$ cat src/rtl/cskipa_43bit_accum.sv
// Burst accumulator around the 43-bit carry-skip adder.
// Terms stream in over valid/ready; the total, a sticky carry flag and a beat count stream out.
module CSkipA_43bit (
    input  logic [42:0] term1,
    input  logic [42:0] term2,
    input  logic        cin,
    output logic [42:0] sum,
    output logic        cout
);
    localparam int BS = 4;
    localparam int NB = 11;

    logic [43:0] a;
    logic [43:0] b;
    logic [43:0] s;

    assign a = {1'b0, term1};
    assign b = {1'b0, term2};

    // Ripple inside each 4-bit block; a fully propagating block passes its carry-in straight through.
    always_comb begin
        logic c;
        logic blk_c;
        logic p;
        logic x;
        s = '0;
        c = cin;
        for (int j = 0; j < NB; j++) begin
            blk_c = c;
            p = 1'b1;
            for (int k = 0; k < BS; k++) begin
                x = a[j*BS+k] ^ b[j*BS+k];
                s[j*BS+k] = x ^ c;
                c = (a[j*BS+k] & b[j*BS+k]) | (c & x);
                p = p & x;
            end
            c = p ? blk_c : c;
        end
    end

    assign sum  = s[42:0];
    assign cout = s[43];
endmodule

module cskipa_43bit_accum #(
    parameter int WIDTH    = 43,
    parameter int COUNT_W  = 8,
    parameter bit SATURATE = 1'b0
) (
    input  logic               i_clk,
    input  logic               i_rst,
    input  logic               i_valid,
    output logic               o_ready,
    input  logic [WIDTH-1:0]   i_term,
    input  logic               i_last,
    output logic               o_valid,
    input  logic               i_ready,
    output logic [WIDTH-1:0]   o_sum,
    output logic               o_ovf,
    output logic [COUNT_W-1:0] o_count
);
    typedef enum logic [1:0] {
        IDLE,
        ACC,
        DONE
    } state_t;

    state_t             state;
    state_t             state_nx;
    logic [WIDTH-1:0]   acc;
    logic [WIDTH-1:0]   add_sum;
    logic               add_cout;
    logic               ovf;
    logic [COUNT_W-1:0] count;
    logic               take;
    logic               hs;

    CSkipA_43bit u_add (
        .term1 (acc),
        .term2 (i_term),
        .cin   (1'b0),
        .sum   (add_sum),
        .cout  (add_cout)
    );

    assign o_ready = (state != DONE);
    assign o_valid = (state == DONE);
    assign take    = i_valid & o_ready;
    assign hs      = o_valid & i_ready;
    assign o_sum   = acc;
    assign o_ovf   = ovf;
    assign o_count = count;

    always_comb begin
        state_nx = state;
        unique case (state)
            IDLE: if (take) state_nx = i_last ? DONE : ACC;
            ACC:  if (take && i_last) state_nx = DONE;
            DONE: if (i_ready) state_nx = IDLE;
            default: state_nx = IDLE;
        endcase
    end

    always_ff @(posedge i_clk) begin
        if (i_rst) begin
            state <= IDLE;
            acc   <= '0;
            ovf   <= 1'b0;
            count <= '0;
        end else begin
            state <= state_nx;
            if (hs) begin
                acc   <= '0;
                ovf   <= 1'b0;
                count <= '0;
            end else if (take) begin
                acc   <= (SATURATE && add_cout) ? '1 : add_sum;
                ovf   <= ovf | add_cout;
                count <= (&count) ? count : count + 1'b1;
            end
        end
    end
endmodule

$ cat config.mk
export PLATFORM = ihp-sg13g2
export DESIGN_NAME = cskipa_43bit_accum
export DESIGN_NICKNAME = d
export VERILOG_FILES = /design/src/rtl/cskipa_43bit_accum.sv
export SDC_FILE = /design/constraint.sdc
export NUM_CORES = 1
export LEC_CHECK = 0
export ABC_AREA = 1
export ABC_CLOCK_PERIOD_IN_PS = 5900
export BUFFER_PORTS_ARGS = -buffer_cell sg13g2_buf_4
export CORE_ASPECT_RATIO = 1.4
export CORE_MARGIN = 17
export CORE_UTILIZATION = 56
export CTS_BUF_LIST = sg13g2_buf_8
export DETAILED_ROUTE_END_ITERATION = 10
export HOLD_SLACK_MARGIN = 0.08
export PLACE_DENSITY_LB_ADDON = 0.08
export SYNTH_ARGS = -nofsm -noshare
export SYNTH_HDL_FRONTEND = slang
export SYNTH_SLANG_ARGS = --single-unit
$ cat constraint.sdc
create_clock -name i_clk -period 5.9 [get_ports i_clk]
set_clock_uncertainty 0.1 [all_clocks]
set_input_delay 0.59 -clock i_clk [delete_from_list [all_inputs] [get_ports i_clk]]
set_output_delay 0.59 -clock i_clk [all_outputs]
set_load 0.005 [all_outputs]
; ---- Word-level counts from Yosys, hierarchy flattened
; Index checks and enable logic that the tools add are counted.
[word_totals]
reg_bits = 54
input_bits = 48
output_inout_bits = 54
word_cells = 278
[classes]
n_addsub = 1
n_eq_ne = 6
n_mux = 15
n_bitwise = 246
reduce_logical = 6
[op_table]
columns = op, n
row1 = 1-bit AND, 117
row2 = 1-bit bitwise XOR, 85
row3 = 1-bit OR, 43
row4 = 1-bit 2-to-1 mux, 10
row5 = "8-bit by 1-bit adder with 8-bit output, second input constant", 1
row6 = 2-bit 2-to-1 mux, 4
row7 = 8-bit AND reduction, 1
row8 = "2-bit != test, second input constant", 3
row9 = 2-bit case mux with 3 select lines, 1
row10 = 3-bit AND reduction, 1
row11 = "2-bit by 1-bit == test with 1-bit output, second input constant", 1
row12 = "2-bit == test, second input constant", 1
row13 = 2-bit zero test, 1
row14 = "2-bit by 1-bit != test with 1-bit output, second input constant", 1
row15 = 2-bit AND reduction, 1
row16 = 2-bit OR reduction, 1
row17 = 1-bit logical AND, 1
row18 = 1-bit inverter, 1

; ---- Longest topological paths before layout
; Gate-level depths: netlist of the first run.
[logic_depth]
ltp_word = 96
ltp_mapped = 86
ltp_nobuf = 86

; ---- By module
; A second synthesis of the first run with hierarchy kept.
[unflattened]
hier_cells = 480
hier_area_um2 = 6800.3
[by_module_without_submodules]
columns = mod, instances, cells_per_inst, area_each_um2, seq_area_each_um2
row1 = cskipa_43bit_accum, 1, 261, 4300.1, 2645.4
row2 = CSkipA_43bit, 1, 219, 2500.2, 0.0

; ---- Least setup slack after synthesis of the first run
; No wires, ideal clock.
[synth_path]
path_kind = input to register
startpoint = input port i_term[1]
endpoint = register ovf (netlist: o_ovf)
setup_ns = 0.121
arrival_ns = 4.481
required_time_ns = 5.679
slack_ns = 1.199
cell_stages = 86
path_buffers = 0
cell_sequence = nor2_2 > o21ai_1 > nand2_2 > nand2_2 > nand2_2 > nand2_2 > nand2_2 > nand2_2 > nand2_2 > nand2_2 > nand2_2 > nand2_2 > nand2_2 > nand2_2 > nand2_2 > nand2_2 > nand2_2 > nand2_2 > [50 not listed] > nand2_2 > nand2_2 > nand2_2 > nand2_2 > nand2_2 > nand2_2 > nand2_2 > nand2_2 > nand2_2 > nand2_2 > nand2_2 > nand2_2 > nand2_2 > nand2_2 > nand2_1 > nand2_2 > nand2_2 > a21oi_2
[synth_between]
elab_chain_len = 96
word_cells_on_any_way = 100
classes_between = 10 x mux / 90 x bitwise
[synth_lines]
columns = element, line
row1 = "start, declared", 54  ; input logic [WIDTH-1:0] i_term,
row2 = 1-bit bitwise XOR, 32  ; x = a[j*BS+k] ^ b[j*BS+k];
row3 = 1-bit AND, 34  ; c = (a[j*BS+k] & b[j*BS+k]) | (c & x);
row4 = 1-bit OR, 34
row5 = 1-bit AND, 34
row6 = 1-bit OR, 34
row7 = 1-bit AND, 34
row8 = 1-bit OR, 34
row9 = 1-bit 2-to-1 mux *, 37  ; c = p ? blk_c : c;
row10 = [80 not listed], n/a
row11 = 1-bit 2-to-1 mux *, 37
row12 = 1-bit AND *, 34
row13 = 1-bit OR *, 34
row14 = 1-bit AND *, 34
row15 = 1-bit OR *, 34
row16 = 1-bit AND *, 34
row17 = 1-bit OR *, 34
row18 = 1-bit OR *, 118  ; ovf <= ovf | add_cout;
row19 = "end signal, assigned", 118
row20 = "end, declared", 73  ; logic ovf;
; Every way passes the cells marked *; elsewhere a longest branch is shown, timed or not.
; A chain may end at the register's enable or synchronous reset.

; ---- Final worst setup path of the first run
; Same ends and word-level chain as after synthesis.

==> impl_metrics.env, run 1 <==
export IMPL_cts_root_buf="buf_8"
export IMPL_crit_fanout=2
export IMPL_grt_total_usage_pct=8.23
export IMPL_drv_fanout=0
export IMPL_yosysTopAreaCellShare_pct=40.9
export IMPL_fin_crit_sh_pct=85.9
export IMPL_antenna_left=0
export IMPL_highest_layer="Metal4"
export IMPL_cts_tree="done"
export IMPL_arrival_ns=5.02
export IMPL_dieArea_sq_mm=0.0201
export IMPL_die_w_um=125
export IMPL_dpl_hpwl_um=9820
export IMPL_reg2reg_from="o_sum[1]$_SDFFE_PP0P_"
export IMPL_synthCells=421
export IMPL_crit_required_ns=5.86
export IMPL_slew_headroom_pct=86.5
export IMPL_switchingPower_w=0.000231
export IMPL_clock_sinks=54
export IMPL_clk_pin_slew_ns=0.03
export IMPL_period_minus_slack_ns=5.07
export IMPL_cts_repair_resized=0
export IMPL_dr_pass1_iters=4
export IMPL_avgSynthCellArea_sq_um=15.3
export IMPL_internal_power_w=0.000781
export IMPL_core_area_sq_mm=0.0113
export IMPL_p_leak_nw=234
export IMPL_outcome="finished clean"
export IMPL_critical_path_class="in -> reg"
export IMPL_synth_top_cells_by_area="dfrbpq_1, nand2_2, xnor2_1, xor2_1, a21oi_1"
export IMPL_yosysSeqAreaShare_pct=40.9
export IMPL_routed_wl_metal3_um=4290
export IMPL_numPortBuffers=101
export IMPL_wl_per_cell_um=19.5
export IMPL_area_growth_pct=31.9
export IMPL_clock_fmax_mhz=197
export IMPL_ys_ff_latch=54
export IMPL_syn_area_sq_mm=0.00646
export IMPL_grt_pass1_vias=3043
export IMPL_cts_max_level=3
export IMPL_taps=0
export IMPL_cts_buffers=9
export IMPL_min_delay_start="state[1]$_SDFFE_PP0P_"
export IMPL_startpoint_type="primary input"
export IMPL_post_cts_setup_buffer_count=0
export IMPL_clock_latency_ns=0.17
export IMPL_dr_wl_metal4_um=165
export IMPL_holdBufCountCts=0
export IMPL_initial_core_util_pct=57.4
export IMPL_power_share_clock_pct=19.7
export IMPL_min_path_type="reg -> reg"
export IMPL_grt_ovfl_total=0
export IMPL_maxCapViolCount=0
export IMPL_clock_path_buffers=2
export IMPL_yosysMostFrequentCell="nand2_2"
export IMPL_worstMarginPinSlew_ns=0.339
export IMPL_final_setup_tns_ns=0
export IMPL_switching_share_pct=22.8
export IMPL_rsz0062_at_grt="no"
export IMPL_worstSetupEndpointType="flip-flop"
export IMPL_finalNetCount=639
export IMPL_drc_errors=0
export IMPL_row_count=33
export IMPL_io_pin_count=102
export IMPL_antenna_cells=0
export IMPL_vias=2992
export IMPL_pwr_share_seq_pct=56.3
export IMPL_gp_congestion=0.531
export IMPL_comb_power_share_pct=24.0
export IMPL_ys_warn_count=1
export IMPL_ys_types=23
export IMPL_p_total_w=0.00101
export IMPL_drtIter0Drc=165
export IMPL_synthFlopType="dfrbpq_1"
export IMPL_hold_viol=0
export IMPL_fill_cells=535
export IMPL_grt_max_degree=9
export IMPL_setup_viol_count_final=0
export IMPL_synth_area_leader_cell="dfrbpq_1"
export IMPL_ir_drop_mv=1.50
export IMPL_metal2_length_um=7100
export IMPL_synthTopCellsByCount="nand2_2, dfrbpq_1, nand2_1"
export IMPL_slowest_stage="o21ai_1"
export IMPL_powerDensity_mw_per_mm2=119
export IMPL_critical_path_max_stage_delay_ns=0.11
export IMPL_via_per_inst=5.06
export IMPL_grt_pass1_wl_um=18800
export IMPL_drive_gt1_share_pct=33.3
export IMPL_critPathLaunch="i_term[1]"
export IMPL_die_h_um=161
export IMPL_slew_viol_final=0
export IMPL_antenna_found_initial=0
export IMPL_crit_top_cell="nand2_2"
export IMPL_finalWirelength_um=11600
critical path: cells and delay by family:
kind	cells	cell delay, ns
buffers and inverters	1	0.06
AND/OR/NAND/NOR	84	4.26
AO/OA/AOI/OAI	2	0.16
registers in the layout (all words and copies together), names as in the netlist:
name,count
o_sum,43
o_count,8
state,2
o_ovf,1
power groups by stage:
stage / clock, W / sequential, W / combinational [W]
floorplan: 0 / 0.000570 / 0.000156
global placement: 0 / 0.000573 / 0.000237
detailed placement: 0 / 0.000575 / 0.000244
CTS: 0.000207 / 0.000570 / 0.000245
global route: 0.000219 / 0.000574 / 0.000267
finish: 0.000199 / 0.000570 / 0.000243
through the flow:
stage | std cells | hold WS, ns | utilization (%) | area [sq um] | setup slack, ns
5_1_grt | 591 | 0.179 | 75.7 | 8520 | 0.360
3_3_place_gp | 580 | 0.147 | 73.7 | 8300 | 0.822
2_1_floorplan | 474 | 0.138 | - | 6850 | 1.20
6_report | 591 | 0.159 | 75.7 | 8520 | 0.835
3_5_place_dp | 580 | 0.147 | 73.7 | 8300 | 0.631
4_1_cts | 591 | 0.157 | 75.7 | 8520 | 0.815
cell families after synthesis:
group,count (synthesis),share of synthesized area [%]
AOI/OAI and AO/OA,94,13.5
xor gates and xnor gates,83,18.6
DFF,54,40.9
and+or+nand+nor,160,23.2
buffers and inverters,29,3.65
other,1,0.112
final timing paths:
kind | to | slack, ns | cells after the start
max | o_ovf$_SDFFE_PP0P_ | 0.83 | 87
min | state[0]$_SDFFE_PP0P_ | 0.16 | 1
max reg2reg | o_ovf$_SDFFE_PP0P_ | 1.07 | 86
min reg2reg | state[0]$_SDFFE_PP0P_ | 0.16 | 1
metal layers:
layer	up-vias	track usage [%]
Metal5	-	0
Metal2	1269	23.5
Metal4	0	0
Metal1	1693	-
Metal3	30	11.1
cell type report:
class                           instances  area, sq um  area share [%]
Clock buffer                            9          212            2.49
Clock inverter                          2         10.9           0.128
Inverter                               14         78.0           0.915
Multi-Input combinational cell        337         3570            41.9
Sequential cell                        54         2650            31.0
Tie cell                               54          392            4.60
Timing Repair Buffer                  121         1610            18.9
cells in the final DEF, fill, tap and decap left out, drive strengths merged:
| cell type | instances |
|---|---|
| buf | 130 |
| nor3 | 8 |
| nand2b | 1 |
| a22oi | 1 |
| nor4 | 1 |
| o21ai | 45 |
| xnor2 | 42 |
| and3 | 1 |
| nand3 | 1 |
| a21oi | 47 |
| nor2 | 16 |
| nand2 | 130 |
| a221oi | 1 |
| inv | 16 |
| nor2b | 2 |
| tiehi | 54 |
| dfrbpq | 54 |
| xor2 | 41 |
No activity file was read; power rests on OpenSTA's default activity.
==> inputs of run 2 (changes only) <==
- ABC_CLOCK_PERIOD_IN_PS: 5900 -> 4700
- MAX_ROUTING_LAYER: unset -> Metal4
- REMOVE_ABC_BUFFERS: unset -> 1
- clock period: 5.9 -> 4.7 ns (I/O delays scaled with it)
==> run 2 against run 1 <==
The flow now finishes with violations (setup timing); sequential cell count did not move; global-route usage is 4.0 points higher; via count up 19%; critical path type unchanged; total power rose by 33%; setup slack worse by 0.89 ns; sequential share of layout area fell by 2.5 points.
==> impl_metrics.env, run 2 (synthesized netlist as in run 1, its figures left out) <==
export IMPL_internal_power_w=0.00102
export IMPL_min_path_type="reg -> reg"
export IMPL_multi_input_area_sq_mm=0.00357
export IMPL_core_area_sq_mm=0.0113
export IMPL_dpl_hpwl_um=10300
export IMPL_critical_path_class="in -> reg"
export IMPL_finalWirelength_um=14700
export IMPL_crit_required_ns=4.65
export IMPL_clk_pin_slew_ns=0.03
export IMPL_switching_share_pct=24.0
export IMPL_vias=3575
export IMPL_post_dp_cell_area_sq_mm=0.00849
export IMPL_routed_wl_metal3_um=5220
export IMPL_worstMarginPinSlew_ns=0.361
export IMPL_gp_congestion=0.644
export IMPL_largest_reg_flops=43
export IMPL_drc_errors=0
export IMPL_power_share_clock_pct=18.6
export IMPL_metal2_length_um=8400
export IMPL_cts_buffers=9
export IMPL_via_per_inst=5.22
export IMPL_dr_pass1_iters=4
export IMPL_final_cell_area_sq_mm=0.00926
export IMPL_finalNetCount=733
export IMPL_drv_fanout=0
export IMPL_io_pin_count=102
export IMPL_arrival_ns=4.71
export IMPL_violations="setup timing"
export IMPL_drive_gt1_share_pct=30.4
export IMPL_hold_ws_ns=0.176
export IMPL_area_growth_pct=43.4
export IMPL_holdBufCountCts=0
export IMPL_comb_power_share_pct=27.9
export IMPL_grt_total_usage_pct=12.2
export IMPL_die_h_um=161
export IMPL_outcome="finished, violations left"
export IMPL_clock_latency_ns=0.18
export IMPL_ir_drop_mv=1.39
export IMPL_startpoint_type="primary input"
export IMPL_numPortBuffers=101
export IMPL_antenna_found_initial=0
export IMPL_clock_sinks=54
export IMPL_maxCapViolCount=0
export IMPL_die_w_um=125
export IMPL_grt_ovfl_total=0
export IMPL_pwr_share_seq_pct=53.5
export IMPL_cts_root_buf="buf_8"
export IMPL_worstSetupEndpointType="flip-flop"
export IMPL_antenna_left=0
export IMPL_setup_viol_count_final=4
export IMPL_slew_headroom_pct=85.6
export IMPL_wl_per_cell_um=21.5
export IMPL_critical_path_max_stage_delay_ns=0.11
export IMPL_initial_core_util_pct=57.4
export IMPL_drtIter0Drc=193
export IMPL_grt_max_degree=9
export IMPL_fin_crit_sh_pct=101
export IMPL_grt_pass1_wl_um=20100
export IMPL_cts_max_level=3
export IMPL_layout_setup_ws_ns=-0.0566
export IMPL_p_total_w=0.00134
export IMPL_cts_tree="done"
export IMPL_clock_path_buffers=2
export IMPL_fill_cells=474
export IMPL_taps=0
export IMPL_final_setup_tns_ns=-0.121
export IMPL_dieArea_sq_mm=0.0201
export IMPL_clock_fmax_mhz=210
export IMPL_p_leak_nw=199
export IMPL_dp_cells=606
export IMPL_row_count=33
export IMPL_instances_no_fill=685
export IMPL_slew_viol_final=0
export IMPL_antenna_cells=0
export IMPL_final_cell_mix="buf_1, buf_4, nand2_2"
export IMPL_grt_pass1_vias=3216
export IMPL_period_minus_slack_ns=4.76
export IMPL_switchingPower_w=0.000323
export IMPL_ff_latch_area_sq_mm=0.00265
export IMPL_hold_viol=0
export IMPL_layout_commonest_cell="buf_1"
export IMPL_powerDensity_mw_per_mm2=145
export IMPL_dr_wl_metal4_um=1130
export IMPL_crit_top_cell="nand2_2"
export IMPL_rsz0062_at_grt="yes"
export IMPL_slowest_stage="o21ai_1"
export IMPL_crit_fanout=2
-- run 2: area by class of cell --
cell class / count / area share, %
clock inverters: 2 / 0.118
tie cells: 54 / 4.23
inverters: 14 / 0.842
multi-input cells: 337 / 38.6
clock buffers: 9 / 2.29
flip-flops and latches: 54 / 28.6
repair buffers: 215 / 25.4
-- run 2: worst paths after layout --
| check | to | slack [ns] | start | depth (start not counted) |
|---|---|---|---|---|
| worst min register to register | state[0]$_SDFFE_PP0P_ | 0.18 | state[1]$_SDFFE_PP0P_ | 1 |
| worst max register to register | o_ovf$_SDFFE_PP0P_ | 0.05 | o_sum[1]$_SDFFE_PP0P_ | 86 |
| worst max-delay path | o_ovf$_SDFFE_PP0P_ | -0.06 | i_term[1] | 87 |
| worst min-delay path | state[0]$_SDFFE_PP0P_ | 0.18 | state[1]$_SDFFE_PP0P_ | 1 |
-- run 2: routing by layer --
layer / track usage [%] / part of all wire, %
Metal3: 11.3 / 35
Metal2: 25.6 / 57
Metal4: 0 / 7.7
Metal5: - / 0
-- run 2: metrics by stage --
stage	setup slack (ns)	utilization [%]
4_1_cts	-0.0505	77.8
6_report	-0.0566	82.3
3_5_place_dp	-0.238	75.4
5_1_grt	-0.453	82.3
2_1_floorplan	0.0668	-
3_3_place_gp	-0.00294	75.4
-- run 2: timing repair --
action                                  4_1_cts  5_1_grt
pin swaps                                     0        1
resized for setup                             3       11
setup buffers                                 1       68
cloned                                        0        0
endpoints found under the setup margin        2        6
-- run 2: power groups by stage --
stage / Combinational (W) / Sequential, W / Clock (W)
2_1_floorplan: 0.000194 / 0.000715 / 0
3_3_place_gp: 0.000308 / 0.000721 / 0
3_5_place_dp: 0.000321 / 0.000723 / 0
4_1_cts: 0.000324 / 0.000718 / 0.000258
5_1_grt: 0.000409 / 0.000723 / 0.000275
6_report: 0.000375 / 0.000719 / 0.000250
-- run 2: critical path: cells and delay by family --
family,cells,cell delay [ns]
simple gates,84,4.05
buf+inv,1,0.06
compound gates,2,0.16
